==> config.mk <==
export PLATFORM = ihp-sg13g2
export DESIGN_NAME = fp_compare_stream
export DESIGN_NICKNAME = d
export VERILOG_FILES = /design/src/rtl/fp_compare_stream.sv
export SDC_FILE = /design/constraint.sdc
export NUM_CORES = 1
export LEC_CHECK = 0
export BUFFER_PORTS_ARGS = -buffer_cell sg13g2_buf_2
export CORE_MARGIN = 25
export CORE_UTILIZATION = 45
export DETAILED_ROUTE_END_ITERATION = 8
export PLACE_DENSITY = 0.77
export SLEW_MARGIN = 0
export SYNTH_ARGS = -nofsm -noshare
export SYNTH_HDL_FRONTEND = slang
export SYNTH_SLANG_ARGS = --single-unit
==> constraint.sdc <==
create_clock -name clock -period 1.05 [get_ports clock]
set_input_delay 0.2625 -clock clock [delete_from_list [all_inputs] [get_ports clock]]
set_output_delay 0.2625 -clock clock [all_outputs]
set_load 0.02 [all_outputs]
==> src/rtl/fp_compare_stream.sv <==
// fp_compare_stream: per-lane floating-point compare of paired A/B operand streams, one result byte per lane.
// Latency: result is presented 2 cycles after the A/B beat is accepted; sustained rate 1 beat/cycle.
// Backpressure: two-stage valid/ready pipeline; input treadys drop only when both stages are full and the result is stalled.

module fp_compare_stream #(
   parameter int EXP_W = 5,
   parameter int MAN_W = 10,
   parameter int LANES = 1
) (
   input  logic                         clock,
   input  logic                         rst_n,
   input  logic [2:0]                   op,
   input  logic                         s_axis_a_tvalid,
   output logic                         s_axis_a_tready,
   input  logic [LANES*(1+EXP_W+MAN_W)-1:0] s_axis_a_tdata,
   input  logic                         s_axis_b_tvalid,
   output logic                         s_axis_b_tready,
   input  logic [LANES*(1+EXP_W+MAN_W)-1:0] s_axis_b_tdata,
   output logic                         m_axis_result_tvalid,
   input  logic                         m_axis_result_tready,
   output logic [LANES*8-1:0]           m_axis_result_tdata,
   output logic                         nan_seen,
   input  logic                         clear
);

   localparam int W     = 1 + EXP_W + MAN_W;
   localparam int MAG_W = EXP_W + MAN_W;

   localparam logic [2:0] OP_EQ    = 3'd0;
   localparam logic [2:0] OP_LT    = 3'd1;
   localparam logic [2:0] OP_LE    = 3'd2;
   localparam logic [2:0] OP_GT    = 3'd3;
   localparam logic [2:0] OP_GE    = 3'd4;
   localparam logic [2:0] OP_NE    = 3'd5;
   localparam logic [2:0] OP_UNORD = 3'd6;

   // Input-side classification, one bit per lane.
   logic [LANES-1:0] c_a_nan, c_b_nan, c_zero, c_a_sgn, c_b_sgn, c_mag_lt, c_mag_eq;

   // Stage 1: classification of the accepted beat plus its compare mode.
   logic             v1_q, v1_d;
   logic [2:0]       op1_q, op1_d;
   logic [LANES-1:0] a_nan_q, a_nan_d, b_nan_q, b_nan_d, zero_q, zero_d;
   logic [LANES-1:0] a_sgn_q, a_sgn_d, b_sgn_q, b_sgn_d, mag_lt_q, mag_lt_d, mag_eq_q, mag_eq_d;

   // Stage 2: result bytes.
   logic             v2_q, v2_d;
   logic [LANES*8-1:0] res_q, res_d;

   logic             nan_seen_q, nan_seen_d;
   logic             adv2, accept, fire;

   // Sign/magnitude split per lane; sign-magnitude ordering of {exp,man} is exact for normals, subnormals and infinities.
   for (genvar g = 0; g < LANES; g++) begin : g_cls
      logic [W-1:0]     a_w, b_w;
      logic [MAG_W-1:0] a_mag, b_mag;
      assign a_w          = s_axis_a_tdata[g*W +: W];
      assign b_w          = s_axis_b_tdata[g*W +: W];
      assign a_mag        = a_w[MAG_W-1:0];
      assign b_mag        = b_w[MAG_W-1:0];
      assign c_a_nan[g]   = (a_mag[MAG_W-1 -: EXP_W] == {EXP_W{1'b1}}) && (a_mag[MAN_W-1:0] != '0);
      assign c_b_nan[g]   = (b_mag[MAG_W-1 -: EXP_W] == {EXP_W{1'b1}}) && (b_mag[MAN_W-1:0] != '0);
      assign c_zero[g]    = (a_mag == '0) && (b_mag == '0);
      assign c_a_sgn[g]   = a_w[W-1];
      assign c_b_sgn[g]   = b_w[W-1];
      assign c_mag_lt[g]  = a_mag < b_mag;
      assign c_mag_eq[g]  = a_mag == b_mag;
   end

   // Condition outcome for one lane; +0/-0 fold to equal, unordered lanes only satisfy NE and UNORD.
   function automatic logic cond_out(input logic [2:0] o, input logic unord, input logic zero,
                                     input logic sa, input logic sb, input logic mlt, input logic meq);
      logic eq, lt, gt, r;
      eq = zero | ((sa == sb) & meq);
      if (zero)          lt = 1'b0;
      else if (sa != sb) lt = sa;
      else if (sa)       lt = ~mlt & ~meq;
      else               lt = mlt;
      gt = ~eq & ~lt;
      r  = 1'b0;
      if (unord) begin
         r = (o == OP_NE) | (o == OP_UNORD);
      end else begin
         case (o)
            OP_EQ:   r = eq;
            OP_LT:   r = lt;
            OP_LE:   r = lt | eq;
            OP_GT:   r = gt;
            OP_GE:   r = gt | eq;
            OP_NE:   r = ~eq;
            default: r = 1'b0;
         endcase
      end
      return r;
   endfunction

   // Handshake, stage advance and next-state for both pipeline stages and the sticky flag.
   always_comb begin
      adv2       = ~v2_q | m_axis_result_tready;
      accept     = ~v1_q | adv2;
      fire       = s_axis_a_tvalid & s_axis_b_tvalid & accept;
      v1_d       = v1_q;
      op1_d      = op1_q;
      a_nan_d    = a_nan_q;
      b_nan_d    = b_nan_q;
      zero_d     = zero_q;
      a_sgn_d    = a_sgn_q;
      b_sgn_d    = b_sgn_q;
      mag_lt_d   = mag_lt_q;
      mag_eq_d   = mag_eq_q;
      v2_d       = v2_q;
      res_d      = res_q;
      if (accept) begin
         v1_d = fire;
         if (fire) begin
            op1_d    = op;
            a_nan_d  = c_a_nan;
            b_nan_d  = c_b_nan;
            zero_d   = c_zero;
            a_sgn_d  = c_a_sgn;
            b_sgn_d  = c_b_sgn;
            mag_lt_d = c_mag_lt;
            mag_eq_d = c_mag_eq;
         end
      end
      if (adv2) begin
         v2_d = v1_q;
         if (v1_q) begin
            for (int i = 0; i < LANES; i++) begin
               res_d[i*8 +: 8] = {6'b0, a_nan_q[i] | b_nan_q[i],
                                  cond_out(op1_q, a_nan_q[i] | b_nan_q[i], zero_q[i], a_sgn_q[i],
                                           b_sgn_q[i], mag_lt_q[i], mag_eq_q[i])};
            end
         end
      end
      // Clear wins over a set landing in the same cycle.
      if (clear) nan_seen_d = 1'b0;
      else       nan_seen_d = nan_seen_q | (fire & (|(c_a_nan | c_b_nan)));
   end

   // Pipeline and flag registers; reset empties both stages and zeroes the result.
   always_ff @(posedge clock or negedge rst_n) begin
      if (!rst_n) begin
         v1_q       <= 1'b0;
         op1_q      <= 3'd0;
         a_nan_q    <= '0;
         b_nan_q    <= '0;
         zero_q     <= '0;
         a_sgn_q    <= '0;
         b_sgn_q    <= '0;
         mag_lt_q   <= '0;
         mag_eq_q   <= '0;
         v2_q       <= 1'b0;
         res_q      <= '0;
         nan_seen_q <= 1'b0;
      end else begin
         v1_q       <= v1_d;
         op1_q      <= op1_d;
         a_nan_q    <= a_nan_d;
         b_nan_q    <= b_nan_d;
         zero_q     <= zero_d;
         a_sgn_q    <= a_sgn_d;
         b_sgn_q    <= b_sgn_d;
         mag_lt_q   <= mag_lt_d;
         mag_eq_q   <= mag_eq_d;
         v2_q       <= v2_d;
         res_q      <= res_d;
         nan_seen_q <= nan_seen_d;
      end
   end

   // Each side's ready waits on the other side's valid so A and B are always consumed together.
   assign s_axis_a_tready      = rst_n & accept & s_axis_b_tvalid;
   assign s_axis_b_tready      = rst_n & accept & s_axis_a_tvalid;
   assign m_axis_result_tvalid = v2_q;
   assign m_axis_result_tdata  = res_q;
   assign nan_seen             = nan_seen_q;

endmodule
# --- Word level (Yosys, flattened, before mapping) ---
# Index checks and enable logic that the tools add are counted.
word_totals:
  elab_cells: 66
  in_bits: 41
  reg_bits: 15
  out_inout_bits: 12
op_classes:
  n_reduce_logical: 10
  order_cmp: 1
  bitwise: 24
  eq_ne: 11
  n_mux: 8
ops:
  columns: ["operator", "n"]
  rows:
  - ["logical NOT 15 bit", 2]
  - ["nonzero test 10 bit", 2]
  - ["equality test 15 bit", 1]
  - ["< comparator 15 bit", 1]
  - ["equality test 5 bit (second input constant)", 2]
  - ["AND 1 bit", 9]
  - ["equality test 3 bit (second input constant)", 3]
  - ["bitwise OR 1 bit", 9]
  - ["2-to-1 mux 1 bit", 7]
  - ["equality test 3 x 2 -> 1 bit (second input constant)", 2]
  - ["inverter 1 bit", 6]
  - ["case mux 1 bit (6 select lines)", 1]
  - ["AND reduction 2 bit", 2]
  - ["equality test 3 x 1 -> 1 bit (second input constant)", 1]
  - ["logical AND 1 bit", 3]
  - ["logical NOT 3 bit", 1]
  - ["equality test 1 bit", 1]
  - ["inequality test 1 bit", 1]

# --- Longest topological paths before layout ---
# Gate-level depths: netlist (run 1).
logic_depth:
  depth_word: 12
  ltp_mapped: 6
  mapped_depth_nobuf: 6

# --- Worst setup path before layout (run 1) ---
# No wires, ideal clock.
synth_timing:
  kind: "input port to flip-flop"
  start: "input port s_axis_b_tdata[7]"
  end: "register mag_eq_q"
  path_stages: 6
  setup_ps: 117
  required_ps: 933
  path_buffers: 0
  path_slack_ps: 34
  t_arrival_ps: 900
  path_cell_list: "xnor2_1 > nand4_1 > nor3_2 > nand2_1 > nor4_1 > a21o_1"
synth_between:
  elab_chain_len: 1
synth_rtl:
  columns: ["item", "line_no", "source"]
  rows:
  - ["start, declared", "18", "input logic [LANES*(1+EXP_W+MAN_W)-1:0] s_axis_b_tdata,"]
  - ["equality test 15 bit", "67", "assign c_mag_eq[g] = a_mag == b_mag;"]
  - ["end signal, assigned", "165", "mag_eq_q <= mag_eq_d;"]
  - ["end, declared", "44", "logic [LANES-1:0] a_sgn_q, a_sgn_d, b_sgn_q, b_sgn_d, mag_lt_q, mag_lt_d, mag_eq_q, mag_eq_d;"]
# Every way passes these cells.
# A chain may end at the register's enable or synchronous reset.

# --- Final worst setup path (run 1) ---
layout_timing:
  start: "register v1_q"
  end: "output port s_axis_a_tready"
layout_between:
  elab_chain_len: 4
layout_rtl:
  columns: ["item", "line_no", "source"]
  rows:
  - ["start, declared", "41", "logic v1_q, v1_d;"]
  - ["start signal, assigned", "157", "v1_q <= v1_d;"]
  - ["inverter 1 bit", "100", "accept = ~v1_q | adv2;"]
  - ["bitwise OR 1 bit", "100", null]
  - ["AND 1 bit (2 in a row)", "173", "assign s_axis_a_tready = rst_n & accept & s_axis_b_tvalid;"]
  - ["end, declared", "14", "output logic s_axis_a_tready,"]
# Every way passes these cells.

==> results.md, run 1 <==
- At the placement stage, the worst setup path has a slack of -0.176 ns.
- The longest individual stage delay on the worst path is 0.20 ns.
- The number of max-cap violations is 0.
- The leakage power figure is 100 nW.
- In this run the critical register-to-register path is captured at mag_lt_q$_DFFE_PN0P_.
- The number of buffers created by CTS is 5.
- The switching power total is 0.360 mW.
- The critical path in this run is classified as flip-flop to output pin.
- The sequential area share after synthesis is 34.8%.
- The max-fanout violation count is 0.
- Summing every instance area after synthesis gives 2110 µm².
- The buffer and inverter count on the worst path is 2.
- The worst-case hold path end point is nan_seen$_DFF_PN0_.
- The yosys synthesis warning count is 1.
- After detailed routing, the number of remaining DRC violations is 0.
- The routed layout has 1,450 vias.
- CTS saw 15 sinks.
- TritonCTS built the clock tree.
- The leftover overflow at the end of global routing is 0.
- Timing would allow up to 930 MHz.
- The register share of total power is 59.2%.
- The worst-case vdd ir drop is 4.60 mV.
- The total global routing track utilization is 6.10%.
- After clock tree synthesis, the clock-pin slew on the worst setup and hold paths is 0.05 ns.
- The number of placed instances, taps included, is 238.
- Entering global routing, the biggest net connects 9 pins.
- In this run switching power makes up 23.6% of total power.
- On the critical path, the stage with the largest delay is an instance of sg13g2_dfrbpq_2.
- The worst register-to-register path begins at v1_q$_DFFE_PN0P_.
- The average wire per standard cell is 24.0 µm.
- The core area is 4350 µm².
- The most used flip-flop cell after synthesis is sg13g2_dfrbpq_1.
- The worst hold path passes through 2 cells.
- The internal power component is 1.17 mW.
- Summed over all layers, the routed wires come to 5970 µm.
- The initial core utilization is 48.6%.
- STA classifies the critical path endpoint as an output pin.
- After floorplanning, the core was divided into 17 placement rows.
- The number of top-level design ports is 53.
- Counting flops and latches in the post-synthesis netlist gives 15.
- The master cell of the clock root buffer is sg13g2_buf_2.
- Traced cell by cell, the critical path runs through nand3b_1 -> buf_2 -> and2_1 -> and2_2 -> buf_8.
- The count of hold buffers inserted by post-cts repair is 0.
- The clock reaches the later pin of the worst-skew pair after 0.17 ns.
- The count of final setup violators is 2.
- The HPWL after detailed placement is 5080 µm.
- The number of antenna violations at the first check in global routing came to 0.
- From synthesis to final layout, the design area changed by 43.3%.
- Setup slack on the critical path of the routed design comes to -0.0251 ns.
- For the final database, setup skew stands at 0.00873 ns.
- For this design the ratio of total power to cell area is 504 nW/µm².
- Of all nets on the critical path, the largest fanout is 2.
- Subtracting the final worst setup slack from the clock period gives 1.08 ns.
- Routability-driven placement finished with a final weighted congestion of 0.530.
- The clock network fraction of total power is 14.5%.
- The final hold violation count is 0.
- The number of global-route vias before repair came to 1,468.
- The number of cells on the worst reg-to-reg path is 7.
- The largest buffer count on any clock path is 2.
- The vias per cell is 5.82.
- The die extent in y is 119 µm.
- In this run the tightest slew margin relative to its limit is 88.8%.
- The post-route netlist has 28.9% of its cells at a drive strength greater than 1.
- The actual transition at the worst max-transition pin is 0.280 ns.
- At the end of the flow, the number of nets in the layout was 291.
- The cell area after placement is 2830 µm².
- The number of input and output port buffers inserted is 46.
- Tracing the worst setup path back leads to its startpoint at v1_q$_DFFE_PN0P_.
- The filler cells instantiated in the layout total 227.
- The final reports fail on setup timing.
- The count of nets left with antenna violations once routing finished came out at 0.
- The kind of path behind the tightest hold check is input pin to flip-flop.
- The number of cells produced by synthesis is 151.
- Broken down by cell family, the worst path's largest delay share belongs to simple AND/OR/NAND/NOR gates.
- For this run, the share of the core covered by cells in the final layout is 69.6%.
- The run finished, with violations left.
- The number of slew-limit violations in the final report is 0.
- STA classifies the critical path startpoint as a flip-flop.
- The synthesized area divided by synthesized cell count is 14.0 µm².
- In this run, the combinational gates consume 26.3% of the power.
- Measured along the x axis, the die boundary spans 119 µm.
- For the worst setup path, the data required time is 0.79 ns.
- The wire length of the first global-routing pass is 9680 µm.
- Data arrives at the worst endpoint at 0.81 ns.
- The first TritonRoute pass finished after 4 iterations.
- The detailed router finished its first iteration with 108 violations.
- The number of diodes is 0.
- The number of tapcells is 0.
- The unique cell type count in the Yosys netlist is 29.
- The total design power is 1.53 mW.
- In the finished design, the share of the clock period the worst path needs comes to 102%.
- The overall die area is 14,100 µm².
- Excluding fillers, the count of instances in the completed layout stands at 249.
- The startpoint identified for the worst hold timing path is clear.
- The H-tree was split into 2 levels.
- The final design area excluding fillers is 3030 µm².
- Setup repair after global routing could not meet its margin everywhere.
- The worst-case register-to-register setup slack is 0.04 ns.
[cell families after synthesis]
group / after synthesis / synth area share, %
AO/OA/AOI/OAI: 33 / 15.8
XOR/XNOR: 8 / 5.49
buffers and inverters: 19 / 5.92
flip-flops: 15 / 34.8
multiplexers: 6 / 5.15
other: 1 / 0.343
AND/OR/NAND/NOR: 69 / 32.5
[synth_stat cells, types with 3 or more instances]
cell type | count | share of area, %
sg13g2_a21o_1 | 4 | 2.4
sg13g2_a21oi_1 | 14 | 6.0
sg13g2_a221oi_1 | 3 | 2.1
sg13g2_and2_1 | 6 | 2.6
sg13g2_buf_1 | 7 | 2.4
sg13g2_dfrbpq_1 | 15 | 35
sg13g2_inv_1 | 11 | 2.8
sg13g2_mux2_1 | 6 | 5.2
sg13g2_nand2_1 | 3 | 1.0
sg13g2_nand2b_1 | 14 | 6.0
sg13g2_nand3b_1 | 3 | 1.8
sg13g2_nand4_1 | 8 | 4.1
sg13g2_nor2_1 | 6 | 2.1
sg13g2_nor2b_1 | 7 | 3.0
sg13g2_nor3_1 | 5 | 2.1
sg13g2_nor4_1 | 7 | 3.6
sg13g2_o21ai_1 | 10 | 4.3
sg13g2_xnor2_1 | 5 | 3.4
sg13g2_xor2_1 | 3 | 2.1
[flip-flops by register name, summed over array words and instances (netlist names)]
signal / count
b_nan_q: 1
mag_eq_q: 1
m_axis_result_tvalid: 1
op1_q: 3
mag_lt_q: 1
m_axis_result_tdata: 2
a_sgn_q: 1
v1_q: 1
nan_seen: 1
b_sgn_q: 1
a_nan_q: 1
zero_q: 1
[repair_timing]
action                                  in CTS  in global routing
setup buffers                                3                  2
endpoints found under the setup margin       2                  9
hold endpoints to repair                     0                  0
pin swaps                                    3                 15
resized for setup                            5                 15
[area by class of cell]
| type | count | area, µm² | share of cell area, % |
|---|---|---|---|
| sequential | 15 | 746 | 24.6 |
| multi-input combinational | 116 | 1300 | 43.1 |
| timing repair buffer | 95 | 824 | 27.2 |
| tie | 6 | 43.5 | 1.44 |
| clock buffer | 5 | 45.4 | 1.50 |
| inverter | 11 | 59.9 | 1.98 |
| clock inverter | 1 | 5.44 | 0.180 |
[layout by cell type (no fill, tap or decap), types with 7 or more instances in the layout]
master | Yosys | routed
sg13g2_nand2b_1 | 14 | 14
sg13g2_nor2b_1 | 7 | 7
sg13g2_nand4_1 | 8 | 8
sg13g2_buf_2 | 0 | 52
sg13g2_a21oi_1 | 14 | 11
sg13g2_dfrbpq_1 | 15 | 9
sg13g2_o21ai_1 | 10 | 10
sg13g2_buf_1 | 7 | 45
sg13g2_inv_1 | 11 | 12
[worst max-delay path by stage]
| stage | endpoint | slack, ns | depth (start not counted) |
|---|---|---|---|
| after floorplan | mag_eq_q$_DFFE_PN0P_ | 0.03 | 6 |
| after global placement | zero_q$_DFFE_PN0P_ | -0.09 | 5 |
| after detailed placement | mag_eq_q$_DFFE_PN0P_ | -0.18 | 7 |
| after CTS | s_axis_a_tready | -0.04 | 5 |
| after global routing | s_axis_a_tready | -0.10 | 5 |
| final | s_axis_a_tready | -0.03 | 5 |
[power by group through the flow]
stage	Sequential [mW]	Clock [mW]	Combinational [mW]
after floorplan	0.915	0	0.191
after global placement	0.904	0	0.358
after detailed placement	0.908	0	0.373
after CTS	0.899	0.221	0.386
after global routing	0.911	0.248	0.446
final	0.903	0.221	0.402
[layer usage]
layer	vias up	track usage [%]	wire length, µm
Metal2	656	17.3	3450
Metal3	57	8.14	2290
Metal1	737	-	-
Metal5	-	0	0
Metal4	0	0.100	238
[stage by stage]
stage               TNS (ns)  hold slack (ns)
floorplan                  0            0.272
global placement      -0.398            0.275
detailed placement    -0.627            0.277
CTS                  -0.0640            0.190
global route          -0.237            0.178
finish               -0.0432            0.194
(Power assumes the default switching activity.)
==> run 2: changes to the inputs <==
--- a/config.mk
+++ b/config.mk
@@ -6,10 +6,13 @@
 export NUM_CORES = 1
 export LEC_CHECK = 0
 export BUFFER_PORTS_ARGS = -buffer_cell sg13g2_buf_2
+export CELL_PAD_IN_SITES_DETAIL_PLACEMENT = 1
+export CELL_PAD_IN_SITES_GLOBAL_PLACEMENT = 2
+export CORE_ASPECT_RATIO = 0.7
 export CORE_MARGIN = 25
-export CORE_UTILIZATION = 45
+export CORE_UTILIZATION = 27
 export DETAILED_ROUTE_END_ITERATION = 8
-export PLACE_DENSITY = 0.77
+export PLACE_DENSITY_LB_ADDON = 0.1
 export SLEW_MARGIN = 0
 export SYNTH_ARGS = -nofsm -noshare
 export SYNTH_HDL_FRONTEND = slang
==> run 2 against run 1 <==
Against the previous run: the run still ends with setup timing unresolved; clock skew is 0.0063 ns lower; count of clock-buffer cells in the layout unchanged; combinational power grew 5.2%; register-to-register slack barely moved; routed wire length up 17%; sequential share of layout area decreased by 0.90 points; cell count up 1.2%; clock power up 43%; hold slack lost 0.0053 ns; via count decreased by 3.1%; setup slack worse by 0.046 ns; global-route usage fell by 1.1 points; largest power group unchanged.
==> results.md, run 2 (synthesis results as in run 1) <==
- The run finished, with violations left.
- The final reports fail on setup timing.
- The count of final setup violators is 2.
- Routability-driven placement finished with a final weighted congestion of 0.523.
- Setup repair after global routing could not meet its margin everywhere.
- The clock transition time at the flip-flop clock pins of the worst setup and hold paths is 0.04 ns.
- The kind of path behind the tightest hold check is input pin to flip-flop.
- The achievable frequency is 892 MHz.
- For this block, wires on Metal2 add up to 3490 µm.
- The largest buffer count on any clock path is 2.
- The overall die area is 19,300 µm².
- CTS saw 15 sinks.
- Dividing the detail-routed wire length by the instance count gives 27.8 µm.
- STA classifies the critical path startpoint as a flip-flop.
- The sum of routed wire length over all layers is 7000 µm.
- The final net count is 294.
- The final critical path takes up 107% of the cycle.
- In the routed design, unresolved DRC markers number 0.
- The fraction of final layout cells with drive strength greater than 1 is 27.8%.
- Summed over all cells, the static leakage comes to 267 nW.
- The vias per cell is 5.58.
- In this run the critical register-to-register path is launched from a_sgn_q$_DFFE_PN0P_.
- Measured along the y axis, the die boundary spans 124 µm.
- The worst-case hold path end point is nan_seen$_DFF_PN0_.
- The startpoint-to-endpoint class of the critical path is flip-flop to output pin.
- Fill cells in the final layout number 579.
- The first detailed-routing pass took 4 iterations.
- The site row count is 19.
- Counting I/O delays and the setup requirement, the final critical path takes 1.12 ns.
- The total power density per cell area is 527 nW/µm².
- The final hold violation count is 0.
- STA classifies the critical path endpoint as an output pin.
- Counting cells, the worst reg-to-reg path comes to 6.
- Leaving out fill and tap cells, the most frequent cells in the layout are sg13g2_buf_1, sg13g2_buf_2, sg13g2_nand2b_1.
- Entering global routing, the biggest net connects 9 pins.
- For this design the total switching power over the nets is 0.388 mW.
- The initial utilization of the core area, before any placement, comes to 28.0%.
- The end of the worst register-to-register path is m_axis_result_tdata[0]$_DFFE_PN0P_.
- The setup skew after layout is 0.00242 ns.
- The number of global-route vias before repair was 1,601.
- The HPWL after detailed placement is 5830 µm.
- The via count is 1,405.
- The final setup TNS is -0.141 ns.
- The register with the most flip-flops in the layout has 3 of them.
- For this run the aggregate overflow at the end of global routing stands at 0.
- The overall die width is 156 µm.
- Buffers inserted during clock tree synthesis total 5.
- The number of tapcells is 0.
- In this run the tool buffered the top-level ports with 46 buffer cells.
- The worst hold path begins at clear.
- The number of slew-limit violations in the final report came to 0.
- The H-tree depth is 2.
- The first global-routing pass estimated 10,700 µm of wire.
- The maximum fanout encountered on the critical timing path is 2.
- Wire segments on Metal3 add up to 3460 µm in the final route.
- Internal power comes to 1.26 mW.
- The area growth from synthesis to layout is 47.6%.
- Before CTS, the worst setup slack after placement is -0.217 ns.
- The number of antenna violations at the first check in global routing is 0.
- The number of diodes is 0.
- VDD sags by at most 2.62 mV.
- Clock latency on the worst-skew pair, taken at its later pin, is 0.18 ns.
- At the worst endpoint, the required time is 0.79 ns.
- The count of hold buffers inserted by post-cts repair is 0.
- The highest layer touched by signal routing is Metal4.
- The max-fanout violation count is 0.
- The total global routing track utilization is 5.03%.
- The cell sitting at the root of the clock tree is a sg13g2_buf_4.
- After floorplanning, the core was sized to cover 7550 µm².
- The worst-case register-to-register setup slack is 0.03 ns.
- In this run, the clock network consumes 19.2% of the power.
- The worst slew slack as a fraction of its limit is 92.0%.
- The number of max-cap violations is 0.
- The number of top-level design ports is 53.
- The initial DRC count is 81.
- The cell depth of the worst min-delay path is 2.
- For the pin with the worst max-slew slack, the measured transition is 0.199 ns.
- The number of nets with antenna violations after routing is 0.
- Setup slack on the critical path of the routed design comes to -0.0709 ns.
- The power share of the combinational group is 25.7%.
- The register ranked first by flip-flop count is op1_q.
- The register share of total power is 55.0%.
- TritonCTS built the clock tree.
- The routed design uses 52 µm of Metal4 wire.
- The data arrival time at the worst-slack endpoint is 0.86 ns.
- Net switching is 23.6% of the power.
- The library cell used most frequently in the layout, excluding fill and tap cells, is sg13g2_buf_1.
==> run 2: cell count changes in the layout (fill, tap and decap cells not counted), moves of 2 or more <==
cell	before	now
sg13g2_buf_1	45	47
sg13g2_buf_4	0	6
sg13g2_buf_2	52	46
sg13g2_dfrbpq_2	6	3
sg13g2_dfrbpq_1	9	12
==> run 2: layer usage <==
metal	global-route usage, %	vias up
Metal1	-	744
Metal4	0	0
Metal2	11.2	643
Metal3	9.12	18
Metal5	0	-
==> run 2: what timing repair did <==
action,CTS,global route
gates resized for setup,5,14
setup endpoints to repair,3,9
pin swaps,4,19
setup buffers,6,4
==> run 2: worst max-delay path: stages (launching register included) <==
cell             delay (ns)
sg13g2_dfrbpq_1        0.18
sg13g2_nand3b_1        0.12
sg13g2_buf_2           0.11
sg13g2_and2_1          0.09
sg13g2_and2_1          0.09
sg13g2_buf_8           0.08
==> run 2: worst max-delay path by stage <==
| stage | depth (start not counted) | endpoint | start | slack (ns) |
|---|---|---|---|---|
| 2_1_floorplan | 6 | mag_eq_q$_DFFE_PN0P_ | s_axis_b_tdata[7] | 0.03 |
| 3_3_place_gp | 7 | mag_eq_q$_DFFE_PN0P_ | s_axis_b_tdata[7] | -0.17 |
| 3_5_place_dp | 7 | mag_eq_q$_DFFE_PN0P_ | s_axis_b_tdata[7] | -0.22 |
| 4_1_cts | 5 | s_axis_b_tready | m_axis_result_tvalid$_DFFE_PN0P_ | -0.03 |
| 5_1_grt | 5 | s_axis_a_tready | v1_q$_DFFE_PN0P_ | -0.12 |
| 6_report | 5 | s_axis_a_tready | v1_q$_DFFE_PN0P_ | -0.07 |
==> run 2: power by group through the flow <==
stage | Clock [mW] | Combinational (mW) | Sequential, mW
6_report | 0.316 | 0.423 | 0.905
2_1_floorplan | 0 | 0.191 | 0.915
3_5_place_dp | 0 | 0.379 | 0.910
5_1_grt | 0.358 | 0.467 | 0.912
3_3_place_gp | 0 | 0.366 | 0.907
4_1_cts | 0.327 | 0.398 | 0.903
==> run 2: cell type report <==
type | count | area (µm²) | area share, %
tie | 6 | 43.5 | 1.40
timing repair buffer | 98 | 889 | 28.5
clock buffer | 5 | 72.6 | 2.33
inverter | 11 | 59.9 | 1.92
multi-input combinational | 116 | 1310 | 42.0
sequential | 15 | 740 | 23.7
clock inverter | 1 | 5.44 | 0.174
==> run 2: through the flow <==
step	power, mW	utilization [%]	hold WS [ns]	instance area, µm²	cells
4_1_cts	1.63	39.5	0.181	2980	248
6_report	1.64	41.3	0.189	3120	252
3_5_place_dp	1.29	37.3	0.285	2820	236
5_1_grt	1.74	41.3	0.178	3120	252
2_1_floorplan	1.11	-	0.272	2150	156
3_3_place_gp	1.27	37.3	0.283	2820	236
==> run 3: changes to the inputs <==
--- a/config.mk
+++ b/config.mk
@@ -9,7 +9,7 @@
 export CELL_PAD_IN_SITES_DETAIL_PLACEMENT = 1
 export CELL_PAD_IN_SITES_GLOBAL_PLACEMENT = 2
 export CORE_ASPECT_RATIO = 0.7
-export CORE_MARGIN = 25
+export CORE_MARGIN = 30
 export CORE_UTILIZATION = 27
 export DETAILED_ROUTE_END_ITERATION = 8
 export PLACE_DENSITY_LB_ADDON = 0.1
==> run 3 against run 2 <==
Against the previous run: the run still ends with setup timing unresolved; setup slack got worse by 0.00092 ns; register-to-register slack improved by 0.04 ns; critical endpoint unchanged; count of clock-buffer cells in the layout unchanged; flip-flop and latch count unchanged; critical path depth unchanged; global-route usage decreased by 0.65 points; sequential share of layout area increased by 0.16 points.
==> results.md, run 3 (synthesis results as in run 1) <==
- The run finished, with violations left.
- The final reports fail on setup timing.
- The actual transition at the worst max-transition pin is 0.196 ns.
- The worst pin sits at a relative slew slack of 92.2%.
- For this run, the detailed router's first-pass iteration total came to 4.
- The sum of routed wire length over all layers is 7010 µm.
- Once layout is done, the placed cells without fillers occupy 3120 µm².
- The via count is 1,420.
- Of the cells placed in the final design, the portion with a size suffix greater than 1 is 28.0%.
- Leaving out fill and tap cells, the most frequent cell in the layout is sg13g2_buf_1.
- The count of final setup violators is 2.
- The start point of the worst hold path is clear.
- The number of input and output port buffers inserted is 46.
- IR analysis of the VDD net gives a maximum drop of 3.10 mV.
- After floorplanning, the core was sized to cover 7550 µm².
- The kind of path behind the tightest hold check is input pin to flip-flop.
- In this run the remaining antenna-violating nets after routing total 0.
- The total overflow left after global routing is 0.
- The critical path capture point type is an output pin.
- In the layout the commonest cells are sg13g2_buf_1, sg13g2_buf_2, sg13g2_nand2b_1.
- The clock sink total is 15.
- After the flow finishes, the layout carries non-filler instances totaling 250.
- Timing would allow up to 891 MHz.
- The final hold violation count was 0.
- The total power density per cell area is 532 nW/µm².
- Counting tap cells, the placed design contains a total of 237 instances.
- The first global-routing pass estimated 10,800 µm of wire.
- The worst path in the final design needs a cycle of 1.12 ns, including I/O delays and setup.
- The max-fanout violation count is 0.
- For this configuration, the core starts out at a cell density of 28.0%.
- The count of hold buffers inserted by post-cts repair is 0.
- The register with the most flip-flops in the layout has 3 of them.
- The net count of the finished layout is 292.
- The routed length on Metal4 is 52 µm.
- Max-cap violations in this run came to 0.
- The number of tapcells is 0.
- Setup repair after global routing could not meet its margin everywhere.
- In the global route stage, overall resource usage came out at 4.38%.
- Across all register-to-register paths, the minimum setup slack is 0.07 ns.
- The sum of Metal3 wire segment lengths after detailed routing is 3580 µm.
- The leakage power figure is 265 nW.
- Clock-pin slew was measured on the worst setup and hold paths at 0.04 ns.
- TritonCTS built the clock tree.
- The cell depth of the worst min-delay path is 2.
- Dividing the detail-routed wire length by the instance count gives 28.0 µm.
- The initial DRC count is 62.
- The area growth from synthesis to layout is 47.7%.
- Data on the critical path is required at its endpoint by 0.79 ns.
- Once placement finished, the instance area stood at 2830 µm².
- The worst-case hold path end point is nan_seen$_DFF_PN0_.
- The overall die area is 22,200 µm².
- The worst register-to-register path begins at v1_q$_DFFE_PN0P_.
- The end of the worst register-to-register path is mag_eq_q$_DFFE_PN0P_.
- The number of top-level design ports is 53.
- The final worst setup slack is -0.0718 ns.
- The setup skew after layout is 0.00147 ns.
- The startpoint-to-endpoint class of the critical path is flip-flop to output pin.
- The final critical-path share of the clock period is 107%.
- The top layer used by detailed routing is Metal4.
- The H-tree depth is 2.
- Routability-driven placement finished with a final weighted congestion of 0.525.
- The Metal2 layer wirelength in the final routing is 3380 µm.
- The data arrival time at the worst-slack endpoint is 0.86 ns.
- The count of filler cells inserted in the layout is 582.
- Dividing the detail-routed via count by the number of cells gives 5.68.
- In this run the clock root is driven by a sg13g2_buf_4.
- The kind of start point of the critical path is a flip-flop.
- The clock latency on the worst-skew pair is 0.19 ns.
- The number of antenna violations at the first check in global routing came to 0.
- The register ranked first by flip-flop count is op1_q.
- Measured along the x axis, the die boundary spans 166 µm.
- Entering global routing, the biggest net connects 8 pins.
- The number of global-route vias before repair is 1,613.
- The floorplan step set the die height to 134 µm.
- The clock passes through at most 2 buffers.
- In the routed design, unresolved DRC markers number 0.
- The repair_antennas step left the layout with diodes totalling 0.
- The number of slew-limit violations in the final report is 0.
- Measured in cells, the most critical reg-to-reg path has a length of 7.
- The site row count is 19.
- The post-detailed-placement half-perimeter wirelength is 6040 µm.
- Along the worst path, the maximum fanout reaches 2.
- The number of buffers created by CTS is 5.
==> run 3: layout make-up <==
cell class | instances | area, µm² | area share (%)
sequential | 15 | 746 | 23.9
tie | 6 | 43.5 | 1.39
clock buffer | 5 | 72.6 | 2.32
multi-input combinational | 116 | 1280 | 41.0
timing repair buffer | 96 | 916 | 29.3
inverter | 11 | 59.9 | 1.92
clock inverter | 1 | 5.44 | 0.174
==> run 3: metrics by stage <==
step	hold slack, ns	setup TNS (ns)	total power [mW]	setup WS, ns	utilization (%)
after floorplan	0.272	0	1.11	0.0336	-
after detailed placement	0.281	-0.761	1.29	-0.157	37.4
after global routing	0.165	-0.266	1.75	-0.129	41.4
after global placement	0.280	-0.546	1.28	-0.123	37.4
after CTS	0.177	-0.122	1.64	-0.0658	39.4
final	0.181	-0.137	1.66	-0.0718	41.4
==> run 3: repair_timing <==
action                                  in CTS  in global routing
pin swaps                                    4                  5
endpoints found under the setup margin       2                  9
resized for setup                            5                 15
setup buffers                                4                  3
==> run 3: worst max-delay path by stage <==
| stage | cells after the start | end | from | slack, ns |
|---|---|---|---|---|
| 2_1_floorplan | 6 | mag_eq_q$_DFFE_PN0P_ | s_axis_b_tdata[7] | 0.03 |
| 3_3_place_gp | 6 | mag_eq_q$_DFFE_PN0P_ | m_axis_result_tready | -0.12 |
| 3_5_place_dp | 6 | zero_q$_DFFE_PN0P_ | s_axis_a_tdata[7] | -0.16 |
| 4_1_cts | 5 | s_axis_a_tready | m_axis_result_tvalid$_DFFE_PN0P_ | -0.07 |
| 5_1_grt | 5 | s_axis_a_tready | v1_q$_DFFE_PN0P_ | -0.13 |
| 6_report | 5 | s_axis_a_tready | v1_q$_DFFE_PN0P_ | -0.07 |
==> run 3: report_power, final <==
part | internal (mW) | switching, mW
clock | 0.177 | 0.145
sequential | 0.868 | 0.0412
combinational | 0.223 | 0.206
total | 1.27 | 0.392
==> run 3: per-layer routing <==
layer | global-route usage, % | vias up
Metal1 | - | 740
Metal2 | 10.0 | 662
Metal3 | 7.76 | 18
Metal4 | 0 | 0
Metal5 | 0 | -
==> run 3: critical path, stage by stage (launching register included) <==
cell             delay, ns
sg13g2_dfrbpq_2       0.19
sg13g2_nand3b_1       0.11
sg13g2_buf_2          0.11
sg13g2_and2_1         0.08
sg13g2_and2_1         0.09
sg13g2_buf_8          0.09
